## src/rtl/spi_ram_pkg.sv

```systemverilog
// ----------------------------------------------------------------------------
// spi_ram_pkg
//   Shared definitions for the SPI-slave command-RAM front end.
//   - state_t      : controller FSM states (5)
//   - OP_*         : two-bit opcodes carried in frame bits [9:8]
//   - *_DEF        : default frame / read-data widths
//   Optional feature macro used by the importing files: SPI_RD_ORDER_CHECK_EN
// ----------------------------------------------------------------------------
package spi_ram_pkg;

   localparam int FRAME_W_DEF = 10;
   localparam int DATA_W_DEF  = 8;

   localparam logic [1:0] OP_WR_ADDR = 2'b00;
   localparam logic [1:0] OP_WR_DATA = 2'b01;
   localparam logic [1:0] OP_RD_ADDR = 2'b10;
   localparam logic [1:0] OP_RD_DATA = 2'b11;

   typedef enum logic [2:0] {
      ST_IDLE      = 3'd0,
      ST_CHK_CMD   = 3'd1,
      ST_WRITE     = 3'd2,
      ST_READ_ADD  = 3'd3,
      ST_READ_DATA = 3'd4
   } state_t;

endpackage

```

## src/rtl/spi_tx_serializer.sv

```systemverilog
// ----------------------------------------------------------------------------
// spi_tx_serializer
//   Parallel-load, MSB-first shift register that drives MISO.
//   Ports:
//     clk      in   system/SPI clock, rising edge
//     rst_n    in   asynchronous active-low reset
//     load_i   in   capture data_i; shifting starts on the following edge
//     abort_i  in   drop any transfer, MISO forced low (wins over load_i)
//     data_i   in   DATA_W read data to send
//     miso_o   out  serial data, low whenever not shifting
//     done_o   out  high for the cycle after the last bit has been driven;
//                   the next edge returns MISO low and ends the transfer
// ----------------------------------------------------------------------------
module spi_tx_serializer #(
   parameter int DATA_W = 8
) (
   input  logic              clk,
   input  logic              rst_n,
   input  logic              load_i,
   input  logic              abort_i,
   input  logic [DATA_W-1:0] data_i,
   output logic              miso_o,
   output logic              done_o
);

   localparam int CW = $clog2(DATA_W + 1);

   logic [DATA_W-1:0] sreg_q, sreg_d;
   logic [CW-1:0]     cnt_q, cnt_d;
   logic              busy_q, busy_d;
   logic              miso_q, miso_d;

   always_comb begin
      sreg_d = sreg_q;
      cnt_d  = cnt_q;
      busy_d = busy_q;
      miso_d = 1'b0;
      if (abort_i) begin
         busy_d = 1'b0;
         cnt_d  = '0;
      end else if (load_i) begin
         sreg_d = data_i;
         cnt_d  = CW'(DATA_W);
         busy_d = 1'b1;
      end else if (busy_q) begin
         if (cnt_q != '0) begin
            miso_d = sreg_q[DATA_W-1];
            sreg_d = {sreg_q[DATA_W-2:0], 1'b0};
            cnt_d  = cnt_q - CW'(1);
         end else begin
            // all bits already on the wire: release MISO and finish
            busy_d = 1'b0;
         end
      end
   end

   always_ff @(posedge clk or negedge rst_n) begin
      if (!rst_n) begin
         sreg_q <= '0;
         cnt_q  <= '0;
         busy_q <= 1'b0;
         miso_q <= 1'b0;
      end else begin
         sreg_q <= sreg_d;
         cnt_q  <= cnt_d;
         busy_q <= busy_d;
         miso_q <= miso_d;
      end
   end

   assign miso_o = miso_q;
   assign done_o = busy_q && (cnt_q == '0);

endmodule

```

## src/rtl/spi_ram_ctrl.sv

```systemverilog
// ----------------------------------------------------------------------------
// spi_ram_ctrl
//   SPI-slave front end for the single-port command RAM. MOSI frames of
//   FRAME_W bits {op[1:0], payload} are assembled and strobed on rx_valid.
//   After a read-data frame the controller waits for tx_valid, then shifts
//   tx_data out on MISO through spi_tx_serializer.
//   Ports:
//     clk, rst_n          clock (rising edge) / async active-low reset
//     SS_n                slave select, active low; high aborts or ends a frame
//     MOSI / MISO         serial in (MSB first) / serial out (MSB first)
//     rx_data, rx_valid   last complete frame / one-cycle strobe
//     tx_data, tx_valid   RAM read data and its valid
//     cmd_err             sticky read-order error (0 unless macro defined)
//     dbg_state_o         current FSM state
//     dbg_rd_addr_seen_o  a read-address frame is pending its read-data frame
//   Handshake: rx_valid is a pure strobe (the RAM cannot back-pressure);
//   tx_valid is consumed only on the first edge it is seen high while a
//   read-data frame waits, and ignored at every other time.
//   Optional feature: `define SPI_RD_ORDER_CHECK_EN enables the read-order
//   check (11 without a pending read address, or 10 with one, is shifted but
//   not strobed and sets cmd_err).
// ----------------------------------------------------------------------------
module spi_ram_ctrl
   import spi_ram_pkg::*;
#(
   parameter int FRAME_W = FRAME_W_DEF,
   parameter int DATA_W  = DATA_W_DEF
) (
   input  logic               clk,
   input  logic               rst_n,
   input  logic               SS_n,
   input  logic               MOSI,
   output logic               MISO,
   output logic [FRAME_W-1:0] rx_data,
   output logic               rx_valid,
   input  logic [DATA_W-1:0]  tx_data,
   input  logic               tx_valid,
   output logic               cmd_err,
   output logic [2:0]         dbg_state_o,
   output logic               dbg_rd_addr_seen_o
);

   localparam int              CNT_W     = $clog2(FRAME_W + 1);
   localparam logic [CNT_W-1:0] FRAME_CNT = CNT_W'(FRAME_W);
   localparam logic [CNT_W-1:0] LAST_CNT  = CNT_W'(FRAME_W - 1);

   state_t             state_q, state_d;
   logic [CNT_W-1:0]   bit_cnt_q, bit_cnt_d;
   logic [FRAME_W-2:0] shreg_q, shreg_d;
   logic               rd_addr_seen_q, rd_addr_seen_d;
   logic [FRAME_W-1:0] rx_data_q, rx_data_d;
   logic               rx_valid_q, rx_valid_d;
   logic               tx_started_q, tx_started_d;
   logic               frame_bad_q, frame_bad_d;
   logic [FRAME_W-1:0] shift_in;
   logic               ser_load, ser_abort, ser_done;

   assign shift_in = {shreg_q, MOSI};

`ifdef SPI_RD_ORDER_CHECK_EN
   logic       cmd_err_q, cmd_err_d;
   logic [1:0] op_w;
   // shreg_q[0] holds op[1] while frame bit 8 is on MOSI
   assign op_w = {shreg_q[0], MOSI};
`endif

   always_comb begin
      state_d        = state_q;
      bit_cnt_d      = bit_cnt_q;
      shreg_d        = shreg_q;
      rd_addr_seen_d = rd_addr_seen_q;
      rx_data_d      = rx_data_q;
      rx_valid_d     = 1'b0;
      tx_started_d   = tx_started_q;
      frame_bad_d    = frame_bad_q;
      ser_load       = 1'b0;
      ser_abort      = 1'b0;
`ifdef SPI_RD_ORDER_CHECK_EN
      cmd_err_d      = cmd_err_q;
`endif
      if (state_q == ST_IDLE) begin
         bit_cnt_d    = '0;
         tx_started_d = 1'b0;
         frame_bad_d  = 1'b0;
         if (!SS_n) state_d = ST_CHK_CMD;
      end else if (SS_n) begin
         // abort: partial frame dropped, rd_addr_seen deliberately kept
         state_d      = ST_IDLE;
         bit_cnt_d    = '0;
         ser_abort    = 1'b1;
         tx_started_d = 1'b0;
         frame_bad_d  = 1'b0;
      end else if (state_q == ST_CHK_CMD) begin
         shreg_d     = shift_in[FRAME_W-2:0];
         bit_cnt_d   = CNT_W'(1);
         frame_bad_d = 1'b0;
         if (!MOSI) begin
            state_d = ST_WRITE;
         end else begin
`ifdef SPI_RD_ORDER_CHECK_EN
            // tentative; the real read state is picked once op[0] arrives
            state_d = ST_READ_ADD;
`else
            state_d = rd_addr_seen_q ? ST_READ_DATA : ST_READ_ADD;
`endif
         end
      end else begin
         if (bit_cnt_q != FRAME_CNT) begin
            shreg_d   = shift_in[FRAME_W-2:0];
            bit_cnt_d = bit_cnt_q + CNT_W'(1);
            if (bit_cnt_q == LAST_CNT && !frame_bad_q) begin
               rx_data_d  = shift_in;
               rx_valid_d = 1'b1;
               if (state_q == ST_READ_ADD) rd_addr_seen_d = 1'b1;
            end
         end
`ifdef SPI_RD_ORDER_CHECK_EN
         if (bit_cnt_q == CNT_W'(1) && state_q != ST_WRITE) begin
            state_d = (op_w == OP_RD_DATA) ? ST_READ_DATA : ST_READ_ADD;
            if ((op_w == OP_RD_DATA && !rd_addr_seen_q) ||
                (op_w == OP_RD_ADDR &&  rd_addr_seen_q)) begin
               frame_bad_d = 1'b1;
               cmd_err_d   = 1'b1;
            end
         end
`endif
         // wait phase: frame complete, nothing sent yet for this frame
         if (state_q == ST_READ_DATA && bit_cnt_q == FRAME_CNT &&
             !tx_started_q && !frame_bad_q && tx_valid) begin
            ser_load     = 1'b1;
            tx_started_d = 1'b1;
         end
      end
      if (ser_done && !ser_abort) rd_addr_seen_d = 1'b0;
   end

   always_ff @(posedge clk or negedge rst_n) begin
      if (!rst_n) begin
         state_q        <= ST_IDLE;
         bit_cnt_q      <= '0;
         shreg_q        <= '0;
         rd_addr_seen_q <= 1'b0;
         rx_data_q      <= '0;
         rx_valid_q     <= 1'b0;
         tx_started_q   <= 1'b0;
         frame_bad_q    <= 1'b0;
      end else begin
         state_q        <= state_d;
         bit_cnt_q      <= bit_cnt_d;
         shreg_q        <= shreg_d;
         rd_addr_seen_q <= rd_addr_seen_d;
         rx_data_q      <= rx_data_d;
         rx_valid_q     <= rx_valid_d;
         tx_started_q   <= tx_started_d;
         frame_bad_q    <= frame_bad_d;
      end
   end

`ifdef SPI_RD_ORDER_CHECK_EN
   always_ff @(posedge clk or negedge rst_n) begin
      if (!rst_n) cmd_err_q <= 1'b0;
      else        cmd_err_q <= cmd_err_d;
   end
   assign cmd_err = cmd_err_q;
`else
   assign cmd_err = 1'b0;
`endif

   spi_tx_serializer #(
      .DATA_W (DATA_W)
   ) u_tx (
      .clk     (clk),
      .rst_n   (rst_n),
      .load_i  (ser_load),
      .abort_i (ser_abort),
      .data_i  (tx_data),
      .miso_o  (MISO),
      .done_o  (ser_done)
   );

   assign rx_data            = rx_data_q;
   assign rx_valid           = rx_valid_q;
   assign dbg_state_o        = state_q;
   assign dbg_rd_addr_seen_o = rd_addr_seen_q;

endmodule

```

## config.mk

```make
export PLATFORM = ihp-sg13g2
export DESIGN_NAME = spi_ram_ctrl
export DESIGN_NICKNAME = d
export VERILOG_FILES = /design/src/rtl/spi_ram_pkg.sv /design/src/rtl/spi_tx_serializer.sv /design/src/rtl/spi_ram_ctrl.sv
export SDC_FILE = /design/constraint.sdc
export NUM_CORES = 1
export LEC_CHECK = 0
export CELL_PAD_IN_SITES_DETAIL_PLACEMENT = 1
export CELL_PAD_IN_SITES_GLOBAL_PLACEMENT = 1
export CORE_UTILIZATION = 30
export CTS_BUF_LIST = sg13g2_buf_4
export CTS_CLUSTER_SIZE = 8
export DETAILED_ROUTE_END_ITERATION = 10
export DONT_BUFFER_PORTS = 1
export PLACE_DENSITY = 0.5
export SYNTH_ARGS = -nofsm -noshare
export SYNTH_HDL_FRONTEND = slang
export SYNTH_SLANG_ARGS = --single-unit
```

## constraint.sdc

```tcl
create_clock -name clk -period 3 [get_ports clk]
set_input_delay 0.45 -clock clk [delete_from_list [all_inputs] [get_ports clk]]
set_output_delay 0.45 -clock clk [all_outputs]
set_load 0.02 [all_outputs]
```

## After elaboration in Yosys (flattened, before gate mapping)

Index checks and enable logic that the tools add are counted.

| word-level totals | value |
|---|---|
| bits of input ports | 13 |
| word-level logic and storage cells | 112 |
| register bits after elaboration | 44 |
| output and inout bits | 17 |

| operators by class | value |
|---|---|
| bitwise gates (word level) | 4 |
| reductions and logical operators | 31 |
| $add $sub $neg | 2 |
| mux-type cells | 52 |
| equal/unequal tests | 11 |

Operator list:

| cell | count |
|---|---|
| 1-bit 2-to-1 mux | 33 |
| 4-bit 2-to-1 mux | 8 |
| 8-bit 2-to-1 mux | 3 |
| 3-bit 2-to-1 mux | 6 |
| 9-bit 2-to-1 mux | 2 |
| 2-bit nonzero test | 6 |
| 3-bit nonzero test | 4 |
| 4-bit == test, second input constant | 2 |
| 4-bit nonzero test | 2 |
| 1-bit logical AND | 7 |
| 2-bit by 1-bit != test with 1-bit output, second input constant | 3 |
| 2-bit AND reduction | 3 |
| 3-bit AND reduction | 2 |
| 6-bit AND reduction | 1 |
| 5-bit AND reduction | 1 |
| 4-bit by 1-bit adder with 4-bit output, second input constant | 1 |
| 4-bit logical NOT | 1 |
| 4-bit != test, second input constant | 1 |
| 1-bit NOT | 4 |
| 4-bit by 1-bit subtractor with 4-bit output, second input constant | 1 |
| 3-bit by 1-bit == test with 1-bit output, second input constant | 1 |
| 3-bit by 2-bit == test with 1-bit output, second input constant | 1 |
| 3-bit == test, second input constant | 1 |
| 1-bit logical NOT | 3 |
| 3 further kinds | 3 |

## Depth between registers and ports, before layout

Gate-level depths: netlist (run 1).

| logic depth | value |
|---|---|
| depth in word-level cells | 11 |
| mapped depth | 5 |
| mapped depth without buffers | 4 |

## By module

Synthesis (run 1) repeated with hierarchy kept, for this count alone.

| second synthesis, totals | value |
|---|---|
| cells, all modules | 166 |
| area, all modules | 3468.8 um2 |

By module, submodules not included:

| module | area an instance (um2) | instances | seq. area each (um2) | cells an instance |
|---|---|---|---|---|
| spi_ram_ctrl | 2255.3 | 1 | 1420.7 | 98 |
| spi_tx_serializer | 1213.6 | 1 | 685.8 | 68 |

## Worst setup path before layout (run 1)

OpenSTA, ideal clock, no wires.

| path | value |
|---|---|
| path kind | in2reg |
| from | in SS_n |
| to | reg u_tx.sreg_q[2] |
| path buffers | 2 |
| stages on the path | 5 |
| arrival time | 1.089 ns |
| required time | 2.878 ns |
| slack | 1.789 ns |
| library setup time | 0.122 ns |
| cells stage by stage | buf_4 > a221oi_1 > buf_4 > mux2_1 > mux2_1 |

| on the way | value |
|---|---|
| cells in the longest elaborated chain, start to end | 4 |
| elaborated cells between the ends (all ways) | 9 |
| those cells by class | mux: 5; bitwise: 1; reduce/logical: 3 |

Ends and longest elaborated chain:

| element | RTL line | RTL |
|---|---|---|
| from (decl) | spi_ram_ctrl.sv:31 | `input logic SS_n,` |
| 1-bit 2-to-1 mux | spi_ram_ctrl.sv:86 | `end else if (SS_n) begin` |
| 1-bit 2-to-1 mux | spi_ram_ctrl.sv:81 | `if (state_q == ST_IDLE) begin` |
| 2-bit nonzero test (no source line) or 1-bit NOT (tied branches) | n/a |  |
| 3-bit AND reduction (no source line) | n/a |  |
| to (signal assigned) | spi_tx_serializer.sv:64 | `sreg_q <= sreg_d;` |
| to (decl) | spi_tx_serializer.sv:28 | `logic [DATA_W-1:0] sreg_q, sreg_d;` |

Several ways; a longest one is shown, not always the timed one.
A chain may end at the register's enable or synchronous reset.

## Worst setup path after layout (run 1)

| path | value |
|---|---|
| from | reg state_q[1], in the netlist dbg_state_o[1] |
| to | reg u_tx.sreg_q[6] |

| on the way | value |
|---|---|
| cells in the longest elaborated chain, start to end | 11 |
| elaborated cells between the ends (all ways) | 17 |
| those cells by class | eq/ne: 2; mux: 6; bitwise: 1; reduce/logical: 8 |

Ends and longest elaborated chain:

| element | RTL line | RTL |
|---|---|---|
| from (decl) | spi_ram_ctrl.sv:47 | `state_t state_q, state_d;` |
| from (signal assigned) | spi_ram_ctrl.sv:148 | `state_q <= state_d;` |
| 3-bit == test | spi_ram_ctrl.sv:128 | `if (state_q == ST_READ_DATA && bit_cnt_q == FRAME_CNT &&` |
| 1-bit logical AND (2 in a row) | spi_ram_ctrl.sv:128 |  |
| 1-bit logical AND (2 in a row) | spi_ram_ctrl.sv:129 | `!tx_started_q && !frame_bad_q && tx_valid) begin` |
| 1-bit 2-to-1 mux | spi_ram_ctrl.sv:128 |  |
| 1-bit 2-to-1 mux | spi_ram_ctrl.sv:93 | `end else if (state_q == ST_CHK_CMD) begin` |
| 1-bit 2-to-1 mux | spi_ram_ctrl.sv:86 |  |
| 1-bit 2-to-1 mux | spi_ram_ctrl.sv:81 |  |
| 2-bit nonzero test (no source line) | n/a |  |
| 3-bit AND reduction (no source line) | n/a |  |

Several ways; a longest one is shown, not always the timed one.

==> qor.yml, run 1 <==
cts:
  cts_tree: "built"
  cts.repair.resized: 0
  cts_hold_buffers: 0
  clkLatencyLatePin_ns: 0.23
  clockBufferDepth: 2
  clock_sinks: 43
  cts-buffers-inserted: 9
  post_cts.repair.setup_buffers: 0
  clkTransAtPathRegs_ns: 0.05
  clockRootBuffer: "buf_4"
  htree_levels: 3
sta:
  fin_crit_sh_pct: 48.1
  fmax_ghz: 0.693
  hold_viol_final: 0
  tns_ns: 0
  period_needed_ns: 1.44
  worst_clock_skew_ns: 0.00692
  setup_viol: 0
  tightestPinTransition_ns: 0.274
  slew-limit-headroom_pct: 89.1
  report.final.slew_viol_count: 0
  rsz0062_at_grt: "no"
  fanout_violations: 0
setup_path:
  reg2reg_slack_ns: 1.56
  cp-start-kind: "flop"
  cp_max_fo: 8
  critPathKind: "flop to flop"
  endpoint_kind: "flop"
  reg2regPathDepth: 5
  r2r-start: "dbg_state_o[1]"
  cp.required_ns: 3.11
  cp.arrival_ns: 1.56
  r2r_end: "u_tx.sreg_q[6]"
logic_synthesis:
  netlist_area_um2: 3420
  ys.flop_type: "dfrbpq_1"
  ys_types: 29
  synth_seq_area_share_pct: 61.6
  synth_commonest_cells: "43 x dfrbpq_1, 34 x mux2_1, 10 x nor3_1"
  netlist_top_cells_area: "dfrbpq_1 62%, mux2_1 18%, nor3_1 2.7%"
  syn_inst: 147
  yosysMostFrequentCell: "dfrbpq_1"
  synth.top_cell.area_share_pct: 61.6
  yosys.area.top_type: "dfrbpq_1"
  synth_area_per_cell_um2: 23.3
  synth.ff_latch_count: 43
  syn_nets: 160
  yosys_warnings: 1
cells_and_area:
  area_growth_pct: 3.45
  diodes: 0
  nets: 169
  drive_gt1_share_pct: 8.81
  finalNonFillerCells: 159
  utilization_pct: 32.7
route:
  metal4_wirelength_um: 8
  avgViaCountPerCell: 6.93
  drt-metal2-wl_um: 2890
  vias: 1102
  ant_nets: 0
  wl_um: 5260
  dr_wl_metal3_um: 2350
  drt_iter0_drc: 55
  post-route-drc-count: 0
  first_pass_iters: 3
  wire_per_inst_um: 33.1
global_route:
  grt_util_all_layers_pct: 4.01
  antenna_found_initial: 0
  grt_pass1_vias: 1259
  overflow: 0
  grt_max_degree: 44
  grt_pass1_wl_um: 8580
job:
  cap_violations: 0
die:
  num_io_pins: 30
  num_rows: 27
  die-width_um: 142
  tap_cells: 0
  dieArea_um2: 20100
  fp.coreArea_um2: 10800
  start_util_pct: 31.6
  die_h_um: 142
outcome:
  status: "finished clean"
placed_design:
  gp_congestion: 0.476
  dp_hpwl_um: 3640
  place_inst: 145
  port_buffers: 0
power_and_ir_drop:
  finalPower_mw: 1.25
  powerDensity_nw_per_um2: 354
  p_leak_nw: 458
  peakVddDrop_mv: 1.77
min_path:
  hold_path_class: "primary input to flop"
  min_to: "dbg_state_o[2]"
  hp-start: "SS_n"
  min_path_cells: 1
[routing by layer]
layer | part of all wire, % | vias up | GRT usage, %
Metal1 | - | 571 | -
Metal5 | 0 | - | 0
Metal2 | 55 | 529 | 10.2
Metal4 | 0.15 | 0 | 0
Metal3 | 45 | 2 | 6.31
[where the power goes]
| part | switching (mW) | total (mW) | internal [mW] |
|---|---|---|---|
| Clock | 0.131 | 0.247 | 0.115 |
| Combinational | 0.0328 | 0.0835 | 0.0506 |
| Sequential | 0.0478 | 0.921 | 0.873 |
[per-stage QoR]
step	worst slack [ns]	instance area, µm²	hold slack [ns]
after global placement	1.58	3380	0.278
final	1.56	3540	0.268
after floorplan	1.79	3420	0.258
after CTS	1.55	3540	0.259
after detailed placement	1.56	3380	0.273
after global routing	1.43	3540	0.244
[cell usage in the layout (no fill, tap or decap), drive strengths merged, types with 2 or more instances in the layout]
cell    count
nand2b      5
xor2        2
nor2        6
nand3       3
nor2b       2
nor4        4
inv        11
nor3       10
a221oi      2
or3         2
o21ai       2
nand4       2
nand2       6
a21oi       5
dfrbpq     43
buf        13
mux2       34
xnor2       2
[worst max-delay path by stage]
stage	from	endpoint	slack (ns)	cells past startpoint
after floorplan	SS_n	u_tx.sreg_q[2]	1.79	5
after global placement	dbg_state_o[2]	u_tx.sreg_q[4]	1.58	5
after detailed placement	dbg_state_o[1]	u_tx.sreg_q[6]	1.56	5
after CTS	dbg_state_o[1]	u_tx.sreg_q[6]	1.55	5
after global routing	dbg_state_o[1]	u_tx.sreg_q[1]	1.43	5
final	dbg_state_o[1]	u_tx.sreg_q[6]	1.56	5
[layout make-up]
class / instances / area, µm²
sequential: 43 / 2110
tie: 1 / 7.26
inverter: 6 / 32.7
clock inverter: 5 / 27.2
fill: 732 / 7290
multi-input combinational: 91 / 1200
timing repair buffer: 4 / 29.0
clock buffer: 9 / 131
[kinds of logic (layout without fill, tap and decap cells)]
logic type	Yosys count	after routing	share of synthesized area, %
simple gates	44	44	12.8
flops	43	43	61.6
mux	34	34	18.0
buf+inv	12	24	2.97
compound gates	9	9	2.71
xor+xnor	4	4	1.70
other cells	1	1	0.212
[sequential cells by signal, summed over array words and instances (netlist names)]
signal and count:
rx_valid 1, dbg_rd_addr_seen_o 1, bit_cnt_q 4, u_tx.sreg_q 8
shreg_q 9, u_tx.cnt_q 4, u_tx.busy_q 1, rx_data 10
tx_started_q 1, dbg_state_o 3, u_tx.miso_o 1
[critical path, stage by stage, from the launching register on]
cell and delay (ns):
dfrbpq_1 0.29, or3_1 0.20, a221oi_1 0.25, buf_1 0.26, mux2_1 0.22, mux2_1 0.11
Power figures use the tool's default switching activity.
==> inputs of run 2 (changes only) <==
PLACE_DENSITY = 0.52   (was 0.5)
clock period = 1.2 ns   (was 3 ns; I/O delays follow)
==> qor.yml, run 2 (synthesis results as in run 1) <==
outcome:
  status: "finished clean"
route:
  avgViaCountPerCell: 6.57  # -5.2%
  vias: 1169  # +6.1%
  post-route-drc-count: 0  # unchanged
  wire_per_inst_um: 31.5  # -4.7%
  wl_um: 5610  # +6.7%
  ant_nets: 0  # unchanged
  drt_iter0_drc: 86  # +56%
  first_pass_iters: 5  # +2
die:
  fp.coreArea_um2: 10800  # unchanged
  start_util_pct: 31.6  # unchanged
  num_io_pins: 30  # unchanged
  die-width_um: 142  # unchanged
  tap_cells: 0  # unchanged
  die_h_um: 142  # unchanged
  dieArea_um2: 20100  # unchanged
  num_rows: 27  # unchanged
setup_path:
  cp_cell_sequence: "buf_2 -> nor2_2 -> nor4_2 -> buf_2 -> mux2_1"
  cp.required_ns: 1.31  # -1.80 ns
  endpoint_kind: "flop"
  cp_slowest_cell: "dfrbpq_1"
  critPathMaxStageDelay_ns: 0.20  # -0.09 ns
  critPathKind: "flop to flop"
  reg2regPathDepth: 5  # unchanged
  cp.arrival_ns: 1.23  # -0.33 ns
  cpMostUsedCell: "buf_2"
  cp_max_fo: 8  # unchanged
  cp-start-kind: "flop"
power_and_ir_drop:
  p_leak_nw: 445  # -3.0%
  peakVddDrop_mv: 4.93  # +180%
  powerDensity_nw_per_um2: 844  # +140%
  finalPower_mw: 3.17  # +150%
cells_and_area:
  diodes: 0  # unchanged
  final_common_cell: "dfrbpq_1"
  largest_reg_flops: 10  # unchanged
  num-fill-cells: 738  # +0.82%
  drive_gt1_share_pct: 12.9  # +4.1 points
  layout_common_cells: "43 x dfrbpq_1, 34 x mux2_1, 11 x inv_1, 11 x buf_4, 11 x buf_1"
  finalInstanceArea_um2: 3760  # +6.3%
  nets: 188  # +11%
  area_growth_pct: 9.92
cts:
  clkTransAtPathRegs_ns: 0.05  # about the same
  htree_levels: 3  # unchanged
  cts_tree: "built"
  clockBufferDepth: 2  # unchanged
  clockRootBuffer: "buf_4"
  clock_sinks: 43  # unchanged
  cts-buffers-inserted: 9  # unchanged
  clkLatencyLatePin_ns: 0.23  # about the same
sta:
  holdWs_ns: 0.0514  # -0.217 ns
  worst_clock_skew_ns: 0.00822  # +0.00131 ns
  fin_crit_sh_pct: 93.4  # +45 points
  tightestPinTransition_ns: 0.195  # -0.0789 ns
  fmax_ghz: 0.893  # +29%
  report.final.slew_viol_count: 0  # unchanged
  slew-limit-headroom_pct: 92.2  # +3.1 points
  period_needed_ns: 1.12  # -0.323 ns
  setup_viol: 0  # unchanged
  hold_viol_final: 0  # unchanged
  fanout_violations: 0  # unchanged
global_route:
  grt_util_all_layers_pct: 4.04  # +0.025 points
  antenna_found_initial: 0  # unchanged
  overflow: 0  # unchanged
  grt_pass1_vias: 1281  # +1.7%
  grt_max_degree: 44  # unchanged
  grt_pass1_wl_um: 8790  # +2.4%
placed_design:
  dp_hpwl_um: 3830  # +5.2%
  placed_cell_area_um2: 3460  # +2.4%
  gp_congestion: 0.470  # -1.3%
  port_buffers: 0  # unchanged
job:
  cap_violations: 0  # unchanged
min_path:
  hold_path_class: "primary input to asynchronous set/reset pin"
run 2: changes by cell type in the layout (fill, tap and decap cells not counted), sizes merged:
cell and change:
buf +16, dlygate4sd3 +3
run 2: final timing paths:
path	start	endpoint	slack (ns)
worst max-delay path	dbg_state_o[1]	rx_data[4]	0.08
worst min-delay path	rst_n	u_tx.sreg_q[3]	0.05
worst max register to register	dbg_state_o[1]	rx_data[4]	0.08
worst min register to register	u_tx.sreg_q[7]	u_tx.miso_o	0.29
max in group asynchronous	rst_n	rx_data[1]	1.10
min in group clk	tx_data[2]	u_tx.sreg_q[2]	0.08
run 2: layout make-up:
| type | count | area [µm²] | share of cell area (%) |
|---|---|---|---|
| Timing Repair Buffer | 23 | 250 | 6.66 |
| Tie cell | 1 | 7.26 | 0.193 |
| Sequential cell | 43 | 2110 | 56.0 |
| Clock inverter | 5 | 27.2 | 0.724 |
| Inverter | 6 | 32.7 | 0.869 |
| Clock buffer | 9 | 131 | 3.47 |
| Multi-Input combinational cell | 91 | 1200 | 32.0 |
run 2: timing repair:
item	4_1_cts	5_1_grt
setup buffers	2	6
endpoints found under the setup margin	13	16
hold endpoints to repair	4	1
gates resized for setup	1	4
hold buffers	2	1
pin swaps	1	4
run 2: per-layer routing:
layer | wire (µm) | vias up | global-route usage, %
Metal1 | - | 610 | -
Metal3 | 2480 | 10 | 6.33
Metal4 | 47 | 0 | 0.0463
Metal5 | 0 | - | 0
Metal2 | 3080 | 549 | 10.2
run 2: through the flow:
stage	setup WS [ns]	TNS, ns	cells	util, %
6_report	0.0797	0	178	34.7
3_5_place_dp	-0.00604	-0.0100	153	32.0
2_1_floorplan	0.0759	0	147	-
4_1_cts	0.0153	0	171	33.9
5_1_grt	-0.00688	-0.0139	178	34.7
3_3_place_gp	-0.0000129	-0.0000129	153	32.0
run 2: report_power, final:
| group | switching, mW | internal (mW) |
|---|---|---|
| Clock | 0.329 | 0.288 |
| Sequential | 0.0900 | 2.18 |
| Combinational | 0.118 | 0.164 |
run 2: critical path: cells and delay by family (launching register included):
| family | cells | cell delay [ns] |
|---|---|---|
| buffers and inverters | 2 | 0.35 |
| AND/OR/NAND/NOR | 2 | 0.27 |
| flip-flops | 1 | 0.20 |
| multiplexers | 1 | 0.18 |
